--- config.mk ---
export PLATFORM = asap7
export DESIGN_NAME = arb_req_queue
export DESIGN_NICKNAME = d
export VERILOG_FILES = /design/src/rtl/arb_req_queue.sv
export SDC_FILE = /design/constraint.sdc
export NUM_CORES = 1
export LEC_CHECK = 0
export ABC_AREA = 0
export BUFFER_PORTS_ARGS = -buffer_cell BUFx2_ASAP7_75t_R
export CAP_MARGIN = 40
export CORE_MARGIN = 2
export CORE_UTILIZATION = 30
export CORNER = BC
export CTS_CLUSTER_DIAMETER = 8
export DETAILED_ROUTE_END_ITERATION = 10
export SKIP_LAST_GASP = 1
export SYNTH_ARGS = -nofsm -noshare
export SYNTH_HDL_FRONTEND = slang
export SYNTH_SLANG_ARGS = --single-unit
export TNS_END_PERCENT = 20
--- constraint.sdc ---
# times in ps, capacitances in fF
create_clock -name arb_clk -period 160 [get_ports arb_clk]
set_clock_uncertainty 20 [all_clocks]
set_input_delay 24 -clock arb_clk [delete_from_list [all_inputs] [get_ports arb_clk]]
set_output_delay 24 -clock arb_clk [all_outputs]
set_load 0.5 [all_outputs]
--- src/rtl/arb_req_queue.sv ---
// Per-source pending request counters feeding a downstream priority arbiter.
// Define ARB_STARVE_DET_EN to build the per-source starvation detectors.
module arb_req_queue #(
   parameter int unsigned DEPTH        = 4,
   parameter int unsigned STARVE_LIMIT = 16
) (
   input  logic       arb_clk,
   input  logic       arb_rst_n,
   input  logic [3:0] src_push,
   output logic [3:0] src_full,
   output logic       arb_req0,
   output logic       arb_req1,
   output logic       arb_req2,
   output logic       arb_req3,
   input  logic       arb_gnt0,
   input  logic       arb_gnt1,
   input  logic       arb_gnt2,
   input  logic       arb_gnt3,
   output logic       pend_empty,
   output logic [3:0] ovf_err,
   output logic [3:0] gnt_err,
   output logic [3:0] starve
);

   localparam int unsigned CW = $clog2(DEPTH + 1);
   localparam logic [CW-1:0] DMAX = CW'(DEPTH);
   localparam logic [CW-1:0] ONE  = CW'(1);

   if (DEPTH < 1 || DEPTH > 15) begin : g_bad_depth
      $error("arb_req_queue: DEPTH out of range");
   end
   if (STARVE_LIMIT < 2 || STARVE_LIMIT > 255) begin : g_bad_limit
      $error("arb_req_queue: STARVE_LIMIT out of range");
   end

   logic [CW-1:0] cnt_q [4];
   logic [CW-1:0] cnt_d [4];
   logic [3:0]    ovf_q, ovf_d;
   logic [3:0]    gerr_q, gerr_d;
   logic [3:0]    gnt;
   logic [3:0]    req;

   assign gnt = {arb_gnt3, arb_gnt2, arb_gnt1, arb_gnt0};

   always_comb begin
      for (int i = 0; i < 4; i++) begin
         cnt_d[i]  = cnt_q[i];
         ovf_d[i]  = ovf_q[i];
         gerr_d[i] = gerr_q[i];
         case ({src_push[i], gnt[i]})
            2'b10: begin
               if (cnt_q[i] == DMAX) ovf_d[i] = 1'b1;
               else cnt_d[i] = cnt_q[i] + ONE;
            end
            2'b01: begin
               if (cnt_q[i] == '0) gerr_d[i] = 1'b1;
               else cnt_d[i] = cnt_q[i] - ONE;
            end
            2'b11: begin
               // the grant can only cancel a request that already existed
               if (cnt_q[i] == '0) begin
                  cnt_d[i]  = ONE;
                  gerr_d[i] = 1'b1;
               end
            end
            default: ;
         endcase
      end
   end

   always_comb begin
      for (int i = 0; i < 4; i++) begin
         req[i] = (cnt_q[i] > ONE) ||
                  ((cnt_q[i] == ONE) && !gnt[i]);
         src_full[i] = (cnt_q[i] == DMAX);
      end
      pend_empty = (cnt_q[0] == '0) && (cnt_q[1] == '0) &&
                   (cnt_q[2] == '0) && (cnt_q[3] == '0);
   end

   assign arb_req0 = req[0];
   assign arb_req1 = req[1];
   assign arb_req2 = req[2];
   assign arb_req3 = req[3];
   assign ovf_err  = ovf_q;
   assign gnt_err  = gerr_q;

   always_ff @(posedge arb_clk or negedge arb_rst_n) begin
      if (!arb_rst_n) begin
         for (int i = 0; i < 4; i++) cnt_q[i] <= '0;
         ovf_q  <= '0;
         gerr_q <= '0;
      end else begin
         for (int i = 0; i < 4; i++) cnt_q[i] <= cnt_d[i];
         ovf_q  <= ovf_d;
         gerr_q <= gerr_d;
      end
   end

`ifdef ARB_STARVE_DET_EN
   logic [7:0] wait_q [4];
   logic [7:0] wait_d [4];
   logic [3:0] stv_q, stv_d;

   always_comb begin
      for (int i = 0; i < 4; i++) begin
         if (gnt[i] || (cnt_q[i] == '0)) wait_d[i] = '0;
         else if (req[i] && (wait_q[i] != 8'hFF))
            wait_d[i] = wait_q[i] + 8'd1;
         else wait_d[i] = wait_q[i];
         stv_d[i] = stv_q[i] ||
                    (wait_d[i] >= 8'(STARVE_LIMIT));
      end
   end

   always_ff @(posedge arb_clk or negedge arb_rst_n) begin
      if (!arb_rst_n) begin
         for (int i = 0; i < 4; i++) wait_q[i] <= '0;
         stv_q <= '0;
      end else begin
         for (int i = 0; i < 4; i++) wait_q[i] <= wait_d[i];
         stv_q <= stv_d;
      end
   end

   assign starve = stv_q;
`else
   assign starve = 4'b0000;
`endif

endmodule

Word-level counts from Yosys, hierarchy flattened

Index checks and enable logic that the tools add are counted.

Register bits after elaboration: 20
Bits in latches: 0
Memory bits (writable): 0
Bits in read-only memories: 0
Bits of input ports: 10
Output and inout port bits: 21
Word-level logic and storage cells: 111
Memories kept: 0

Add/sub/neg operators: 8
$mul: 0
Divide/modulo/power cells: 0
Magnitude comparators: 4
Equal/unequal tests: 32
Shift operators: 0
Muxes and demuxes: 16
Bitwise logic cells: 0
Reductions and logical operators: 39

Operators by type and width:

| kind                                                                  | count |
|---|---|
| 3-bit 2-to-1 mux                                                      | 12 |
| 3-bit one-hot mux with 3 select lines                                 | 4 |
| 2-bit inequality test (second input constant)                         | 12 |
| 2-bit == test (second input constant)                                 | 8 |
| 2-bit AND reduction                                                   | 8 |
| 4-bit AND reduction                                                   | 4 |
| 3-bit by 1-bit adder with 3-bit output (second input constant)        | 4 |
| 3-bit by 1-bit == test with 1-bit output (second input constant)      | 4 |
| 3-bit == test (second input constant)                                 | 4 |
| 3-bit by 1-bit > comparator with 1-bit output (second input constant) | 4 |
| 3-bit zero test                                                       | 4 |
| 3-bit nonzero test                                                    | 4 |
| 3-bit by 1-bit subtractor with 3-bit output (second input constant)   | 4 |
| 2-bit by 1-bit == test with 1-bit output (second input constant)      | 4 |
| 2-bit OR reduction                                                    | 4 |
| 1-bit logical AND                                                     | 7 |
| 1-bit zero test                                                       | 4 |
| 1-bit logical OR                                                      | 4 |

Depth between registers and ports, before layout

Gate-level depths: netlist of the first run.

Depth after elaboration: 4
Depth in mapped cells: 5
Depth with buffers taken out: 4

Worst setup path after synthesis of the first run

OpenSTA, ideal clock, no wires.

Kind: flip-flop to flip-flop
From: reg cnt_q[0] (netlist bit)
To: reg cnt_q[1] (netlist bit)
Setup time: 14.6 ps
Arrival time: 123.6 ps
Required time: 125.4 ps
Slack: 1.7 ps
Stages on the path, launching flop included: 5
Path buffers: 0
Cells stage by stage: DFFASRHQNx1 INVx1 OR4x2 NAND2x1 AO21x2

Longest elaborated chain between the ends: 3

Ends and longest elaborated chain:

| what                                                                                | line | RTL |
|---|---|---|
| start: declaration                                                                  | 36   | `logic [CW-1:0] cnt_q [4];` |
| 3-bit by 1-bit subtractor with 3-bit output, or another cell as far along           | 57   | `else cnt_d[i] = cnt_q[i] - ONE;` |
| 3-bit 2-to-1 mux, or another cell as far along                                      | 56   | `if (cnt_q[i] == '0) gerr_d[i] = 1'b1;` |
| 3-bit one-hot mux with 3 select lines / 4-bit AND reduction (equally long branches) | -    |  |

Parallel ways exist; a longest one is shown, timed or not. The select of a mux whose other input is x is not followed.
A chain may end at the register's enable or synchronous reset.

Worst setup path after layout of the first run

From: reg cnt_q[1] (netlist bit)
To: out arb_req3

Longest elaborated chain between the ends: 3

Ends and longest elaborated chain:

| what                                                                                                  | line | RTL |
|---|---|---|
| parallel branches: the longest is 2 deep, another holds 3-bit by 1-bit > comparator with 1-bit output | -    |  |
| 1-bit logical OR *                                                                                    | 73   | `req[i] = (cnt_q[i] > ONE) \|\|` |
| end: declaration                                                                                      | 14   | `output logic arb_req3,` |

Every way passes the cells marked *.

==> flow_summary_export.csv, run 1 <==
group,metric,value,unit
run_status,status,"complete, but fails checks",
run_status,violations,"setup timing",
die,initial_core_util,31.47,%
final_layout,finish.utilization,42.30,%
yosys,netlist_top_cells_area,"DFFASRHQNx1 (38%), AND3x1 (6.1%), INVx1 (6.1%), AO21x1 (5.3%), NAND2x1 (4.8%)",
detailed_routing,ant_nets,0,
yosys,synth-seq-cells,20,
detailed_routing,wl_per_cell,1.397,um
power,cellLeakagePower,14.79,nW
placement,hpwl,330.7,um
final_layout,stdcell_count,295,
yosys,syn_avg_cell_area,0.1240,um^2
cts,root_buffer,"BUFx2",
final_layout,nNetsFinal,249,
global_routing,grt_pass1_vias,1548,
run,cap_violations,0,
detailed_routing,drt_wl_total,412,um
global_routing,track_usage,3.485,%
timing,relSlewSlack,79.18,%
final_layout,diodes,0,
cts,cts_max_level,1,
setup_path,path_buf_inv,3,
timing,rsz0062_at_grt,"true",
timing,worst_pin_slew,66.63,ps
power,power,1.066,mW
yosys,yosys_warnings,1,
setup_path,max_stage_delay,52,ps
placement,io_buffer_count,26,
die,io_pins,31,
setup_path,end_kind,"output port",
setup_path,cp_cell_sequence,"BUFx3, OA211x2, INVx2, BUFx3",
timing,slew_violations,0,
timing,finalCritPeriodShare,119.7,%
timing,fin_crit,191.5,ps
setup_path,startpoint_type,"register",
detailed_routing,drc_errors,0,
setup_path,crit_slowest_cell,"DFFASRHQNx1",
detailed_routing,vias,1625,
detailed_routing,initialDrtViolationCount,37,
cts,path_clk_slew,24,ps
global_routing,grt_pass1_wl,702,um
power,power_density,39720,nW/um^2
die,die_h,12.16,um
yosys,yosysTopAreaCellShare,37.98,%
placement,gp_congestion,0.5305,
cts,clock_path_buffers,2,
power,max-vdd-ir-drop,7.253,mV
detailed_routing,drt-pass1-iter-count,3,
setup_path,cp_common_cell,"BUFx3",
cts,cts_sinks,20,
die,coreArea,63.42,um^2
die,rows,29,
die,die_x,12.16,um
cts,tritoncts,"built",
yosys,ys_types,28,
setup_path,cp_max_fo,4,
timing,finalSetupViolCount,13,
timing,fin_hold_ws,3.601,ps
global_routing,grt_start_max_net_pins,21,
setup_path,worstPathArrival,147,ps
placement,placed_cells,270,
final_layout,drive_above_1_share,43.04,%
timing,hold_viol,0,
timing,fmax,5223,MHz
setup_path,worstPathRequired,116,ps
timing,layout_setup_ws,-31.47,ps
setup_path,cpLargestDelayFamily,"flip-flops",
yosys,yosysTopAreaCell,"DFFASRHQNx1",
detailed_routing,via_per_inst,5.508,
cts,insertion_delay,33,ps
timing,tns,-271.1,ps
hold_path,holdCritPathClass,"primary input to register",
die,die-area,147.8,um^2
yosys,synth.cell_area,19.96,um^2
cts,numCtsBuffers,3,
setup_path,crit_type,"register to output port",
global_routing,overflow,0,
yosys,synthCells,161,
final_layout,syn_to_final_growth,34.40,%
yosys,seq_area_frac_synth,37.98,%
[state kept, by name (all words and copies together) (netlist names)]
| register | flops |
|---|---|
| ovf_err | 4 |
| gnt_err | 4 |
| cnt_q | 12 |
[logic make-up after synthesis]
| kind of cell | after synthesis | synth area share (%) |
|---|---|---|
| simple gates | 50 | 23.45 |
| flops | 20 | 37.98 |
| buf+inv | 46 | 13.95 |
| xor+xnor | 5 | 4.018 |
| compound gates | 38 | 20.16 |
| other cells | 2 | 0.4383 |
[per-layer routing]
layer	up-vias	routed length, um	global-route usage (%)
M7	-	0	0
M6	0	0	0
M5	0	19	1.398
M4	16	32	1.068
M3	67	194	6.641
M2	876	166	7.879
M1	666	-	-
[cell usage after synthesis, drive strengths merged]
master     instances
AND4               5
TIEHI              1
DFFASRHQN         20
NOR2               1
AO21              14
NAND2             11
TIELO              1
AND2               1
OR4                6
OR3               12
OA21               8
INV               31
BUF               15
AO32               4
XOR2               1
AND3              14
AOI221             1
OA211              7
OAI21              4
XNOR2              4
[report_power, final]
part           switching [mW]  total (mW)  internal, mW
clock                  0.0551      0.0808        0.0257
combinational           0.277       0.676         0.399
sequential             0.0539       0.309         0.255
[layout by cell type, fill, tap and decap left out, drive strengths merged, types with 5 or more instances in the layout]
master	synthesis	final
OR4	6	6
AND3	14	14
AND4	5	5
DFFASRHQN	20	20
OA21	8	8
OA211	7	7
AO21	14	14
INV	31	31
NAND2	11	11
OR3	12	12
TIEHI	1	20
BUF	15	69
[layout make-up]
class,count,area (um^2)
Fill cell,367,36.60
Multi-Input combinational cell,93,9.506
Sequential cell,20,7.582
Timing Repair Buffer,66,5.307
Tap cell,58,1.691
Inverter,31,1.473
Tie cell,24,1.050
Clock buffer,3,0.2187
[worst register-to-register path, stage by stage, from the launching register on]
cell,delay [ps]
DFFASRHQNx1,52
BUFx3,21
BUFx3,14
OR4x2,28
NAND2x1,8
AO21x2,16
[metrics by stage]
step	cell area, um^2	setup WS (ps)
2_1_floorplan	20.92	1.731
3_3_place_gp	24.82	-0.4698
3_5_place_dp	24.82	-1.219
4_1_cts	26.62	-33.64
5_1_grt	26.83	-36.90
6_report	26.83	-31.47
[final timing paths]
check	start	to	slack (ps)	cells after the start
max	cnt_q[1]	arb_req3	-31	4
min	src_push[2]	ovf_err[2]	4	3
max reg2reg	cnt_q[2]	cnt_q[1]	-8	5
min reg2reg	ovf_err[0]	ovf_err[0]	26	2
max in group asynchronous	arb_rst_n	cnt_q[8]	94	4
min in group asynchronous	arb_rst_n	cnt_q[0]	9	4
[repair_timing]
action,CTS,global route
resized for setup,1,2
hold endpoints to repair,29,0
setup buffers,8,2
endpoints found under the setup margin,12,14
hold buffers,12,0
pin swaps,0,1
Power figures use the tool's default switching activity.
==> run 2: changes to the inputs <==
--- a/config.mk
+++ b/config.mk
@@ -13,6 +13,7 @@
 export CORNER = BC
 export CTS_CLUSTER_DIAMETER = 8
 export DETAILED_ROUTE_END_ITERATION = 10
+export MAX_ROUTING_LAYER = M5
 export SKIP_LAST_GASP = 1
 export SYNTH_ARGS = -nofsm -noshare
 export SYNTH_HDL_FRONTEND = slang
==> flow_summary_export.csv, run 2 (synthesis gave the netlist of run 1 again) <==
group,metric,value,unit
run_status,status,"complete, but fails checks",
run_status,violations,"setup timing",
global_routing,track_usage,4.607,%
detailed_routing,vias,1677,
setup_path,worstPathRequired,116,ps
power,max-vdd-ir-drop,7.026,mV
cts,cts_sinks,20,
final_layout,largest-register,"cnt_q",
run,cap_violations,0,
power,cellLeakagePower,15.34,nW
final_layout,nNetsFinal,253,
detailed_routing,initialDrtViolationCount,40,
final_layout,diodes,0,
timing,relSlewSlack,79.14,%
final_layout,ff_latch_area,7.582,um^2
detailed_routing,ant_nets,0,
cts,numCtsBuffers,3,
die,io_pins,31,
setup_path,crit_slowest_cell,"DFFASRHQNx1",
die,initial_core_util,31.47,%
final_layout,mostFrequentLayoutCell,"BUFx2",
final_layout,stdcell_count,300,
cts,cts_max_level,1,
setup_path,worstPathArrival,148,ps
cts,insertion_delay,34,ps
global_routing,grt_start_max_net_pins,21,
timing,fin_crit,191.8,ps
timing,fmax,5214,MHz
global_routing,overflow,0,
setup_path,startpoint_type,"register",
detailed_routing,wl_per_cell,1.447,um
placement,io_buffer_count,26,
setup_path,max_stage_delay,54,ps
die,die_h,12.16,um
timing,hold_viol,0,
die,die_x,12.16,um
cts,clock_path_buffers,2,
timing,layout_setup_ws,-31.78,ps
final_layout,final_cell_mix,"BUFx2 (38), BUFx3 (34), INVx1 (27), DFFASRHQNx1 (20), TIEHIx1 (20)",
final_layout,largest_reg_flops,12,
die,die-area,147.8,um^2
global_routing,grt_pass1_wl,699,um
cts,path_clk_slew,26,ps
detailed_routing,drt-pass1-iter-count,2,
die,rows,29,
hold_path,holdCritPathClass,"primary input to register",
setup_path,cp_max_fo,5,
final_layout,multi_input_area,9.506,um^2
cts,root_buffer,"BUFx2",
placement,gp_congestion,0.5763,
setup_path,cp_cell_sequence,"AND3x1, AND4x1, BUFx3",
timing,finalCritPeriodShare,119.9,%
setup_path,end_kind,"output port",
setup_path,crit_type,"register to output port",
timing,slew_violations,0,
timing,rsz0062_at_grt,"true",
final_layout,drive_above_1_share,44.21,%
final_layout,syn_to_final_growth,37.11,%
placement,hpwl,330.7,um
timing,worst_pin_slew,66.74,ps
cts,tritoncts,"built",
placement,post_dp_cell_area,24.82,um^2
detailed_routing,drt_wl_total,434,um
placement,placed_cells,270,
timing,finalSetupViolCount,16,
global_routing,grt_pass1_vias,1542,
final_layout,fin_area,27.37,um^2
detailed_routing,drc_errors,0,
die,coreArea,63.42,um^2
detailed_routing,via_per_inst,5.590,
final_layout,fillCellCount,373,
power,power_density,41300,nW/um^2
timing,tns,-279.8,ps
## run 2: cell types whose count changed in the layout (fill, tap and decap cells not counted)
cell / delta
BUFx8: +1
BUFx3: +5
BUFx2: -1
## run 2: worst max-delay path, delay by kind of cell, from the launching register on
kind	cells	cell delay, ps
and+or+nand+nor	2	46
buffers and inverters	1	13
DFF	1	54
## run 2: where the power goes
group	switching (mW)	leakage [nW]	total (mW)	internal (mW)
sequential	0.0515	2.28	0.307	0.255
combinational	0.288	12.8	0.709	0.421
clock	0.0606	0.283	0.114	0.0537
total	0.400	15.3	1.13	0.730
## run 2: through the flow
stage	utilization (%)	hold WS (ps)	total power, mW	setup slack, ps
after floorplan	-	-12.90	0.7422	1.731
after global placement	39.13	14.37	0.9309	-0.4454
after detailed placement	39.13	14.40	0.9324	-1.212
after CTS	42.41	1.082	1.111	-34.70
after global routing	43.15	0.9088	1.179	-38.49
final	43.15	2.414	1.130	-31.78
## run 2: layout make-up
class / count / area share [%]
multi-input cells: 93 / 34.74
well taps: 58 / 6.180
repair buffers: 70 / 20.72
tie cells: 24 / 3.836
clock buffers: 4 / 1.438
flip-flops and latches: 20 / 27.70
inverters: 31 / 5.381
## run 2: worst paths after layout
check,slack (ps),end,start,cells past startpoint
max in group asynchronous,96,cnt_q[9],arb_rst_n,4
worst min register to register,26,ovf_err[0],ovf_err[0],2
worst min-delay path,2,ovf_err[2],src_push[2],3
worst max-delay path,-32,pend_empty,cnt_q[11],3
min in group asynchronous,6,cnt_q[0],arb_rst_n,4
worst max register to register,-8,cnt_q[0],cnt_q[2],5
## run 2: what timing repair did
action,CTS,global route
hold buffers,12,0
gates resized for setup,2,2
endpoints found under the setup margin,12,15
endpoints found under the hold margin,30,0
pin swaps,3,2
setup buffers,9,5
## run 2: per-layer routing
layer,routed length [um],vias up,track usage (%)
M1,-,675,-
M2,177,918,7.721
M3,208,68,6.987
M4,26,16,0.8809
M5,22,0,1.617
M6,0,0,-
M7,0,-,-
==> run 3: changes to the inputs <==
==> constraint.sdc (replaced) <==
# times in ps, capacitances in fF
create_clock -name arb_clk -period 160 [get_ports arb_clk]
set_clock_uncertainty 20 [all_clocks]
set_input_delay 8 -clock arb_clk [delete_from_list [all_inputs] [get_ports arb_clk]]
set_output_delay 8 -clock arb_clk [all_outputs]
set_load 0.5 [all_outputs]
==> flow_summary_export.csv, run 3 (synthesis gave the netlist of run 1 again) <==
group,metric,value,unit
power,max-vdd-ir-drop,6.435,mV
die,io_pins,31,
global_routing,use_m4,0.7742,%
final_layout,nNetsFinal,261,
setup_path,cp_max_fo,4,
power,switching_share,37.22,%
setup_path,crit_slowest_cell,"DFFASRHQNx1",
final_layout,finish.utilization,43.68,%
timing,worst_pin_slew,69.88,ps
final_layout,stdcell_count,308,
setup_path,max_stage_delay,54,ps
power,pwr-share-clk,8.9,%
final_layout,mostFrequentLayoutCell,"BUFx2",
cts,path_clk_slew,29,ps
setup_path,worstPathArrival,160,ps
timing,rsz0062_at_grt,"true",
detailed_routing,ant_nets,0,
die,coreArea,63.42,um^2
setup_path,cp_cell_sequence,"BUFx6f, AND3x1, AND4x1, BUFx3",
power,cellLeakagePower,15.17,nW
run_status,violations,"setup timing",
final_layout,diodes,0,
global_routing,overflow,0,
timing,layout_setup_ws,-28.14,ps
cts,root_buffer,"BUFx2",
die,die_h,12.16,um
power,power_density,38260,nW/um^2
final_layout,syn_to_final_growth,38.79,%
timing,relSlewSlack,78.16,%
detailed_routing,via_per_inst,5.506,
detailed_routing,drc_errors,0,
cts,insertion_delay,35,ps
global_routing,grt_util_m3,7.415,%
power,seqPwrFrac,30.9,%
power,p_comb_share,60.2,%
die,die_x,12.16,um
timing,tns,-166.3,ps
final_layout,largest-register,"cnt_q",
timing,fin_hold_ws,1.473,ps
timing,fmax,5315,MHz
placement,hpwl,317.4,um
placement,post_dp_cell_area,24.20,um^2
global_routing,track_usage,4.733,%
final_layout,drive_above_1_share,46.40,%
global_routing,grt_pass1_wl,721,um
hold_path,holdCritPathClass,"primary input to register",
global_routing,grt_start_max_net_pins,21,
timing,finalSetupViolCount,15,
placement,placed_cells,263,
die,rows,29,
setup_path,crit_type,"register to output port",
die,die-area,147.8,um^2
run_status,status,"complete, but fails checks",
run,cap_violations,0,
cts,cts_sinks,20,
final_layout,fin_area,27.70,um^2
timing,slew_violations,0,
final_layout,largest_reg_flops,12,
die,initial_core_util,31.47,%
final_layout,final_cell_mix,"BUFx2 (57), INVx1 (26), BUFx3 (23), DFFASRHQNx1 (20), TIEHIx1 (20)",
global_routing,grt_pass1_vias,1642,
setup_path,end_kind,"output port",
power,power,1.060,mW
placement,gp_congestion,0.6358,
global_routing,m2_usage,7.808,%
detailed_routing,drt-pass1-iter-count,4,
placement,io_buffer_count,26,
cts,cts_max_level,1,
timing,hold_viol,0,
power,intPower,0.6653,mW
setup_path,startpoint_type,"register",
detailed_routing,initialDrtViolationCount,31,
detailed_routing,vias,1696,
placement,dp_slack,5.560,ps
timing,fin_crit,188.1,ps
detailed_routing,wl_per_cell,1.406,um
cts,clock_path_buffers,2,
power,p_sw,0.3945,mW
global_routing,grt_busiest_layer,"M2",
cts,numCtsBuffers,3,
detailed_routing,drt_wl_total,433,um
timing,finalCritPeriodShare,117.6,%
setup_path,worstPathRequired,132,ps
cts,tritoncts,"built",
run 3: changes by cell type in the layout (fill, tap and decap cells not counted), sizes merged:
cell	change
BUF	+7
INV	+1
run 3: power groups by stage:
stage	logic [mW]	registers, mW	clock network (mW)
finish	0.638	0.327	0.0944
floorplan	0.434	0.309	0
global placement	0.541	0.354	0
detailed placement	0.540	0.354	0
CTS	0.626	0.328	0.0985
global route	0.673	0.333	0.103
run 3: area by class of cell:
cell class	instances	area (um^2)
Multi-Input combinational cell	93	9.506
Timing Repair Buffer	78	6.094
Sequential cell	20	7.582
Clock buffer	3	0.2187
Inverter	31	1.487
Fill cell	372	35.72
Clock inverter	1	0.07290
Tap cell	58	1.691
Tie cell	24	1.050
run 3: path summary, 6_finish.rpt:
check | startpoint | slack [ps] | to | depth (start not counted)
max reg2reg | cnt_q[6] | -6 | cnt_q[7] | 6
min in group asynchronous | arb_rst_n | 2 | gnt_err[0] | 5
max in group asynchronous | arb_rst_n | 99 | cnt_q[5] | 5
min reg2reg | ovf_err[3] | 26 | ovf_err[3] | 2
min | arb_gnt2 | 1 | ovf_err[2] | 5
max | cnt_q[1] | -28 | pend_empty | 4
run 3: layer usage:
metal / vias to the layer above / wire (um)
M4: 19 / 34
M7: - / 0
M2: 892 / 174
M1: 691 / -
M3: 94 / 202
M5: 0 / 22
M6: 0 / 0
run 3: critical path, delay by kind of cell, from the launching register on:
family                 cells  cell delay, ps
AND/OR/NAND/NOR            2              42
flip-flops                 1              54
buffers and inverters      2              29
run 3: repair_timing:
item	CTS	global route
setup endpoints to repair	9	15
setup buffers	8	2
gates resized for setup	1	4
pin swaps	1	2
cloned	0	0
endpoints found under the hold margin	40	0
hold buffers	31	0
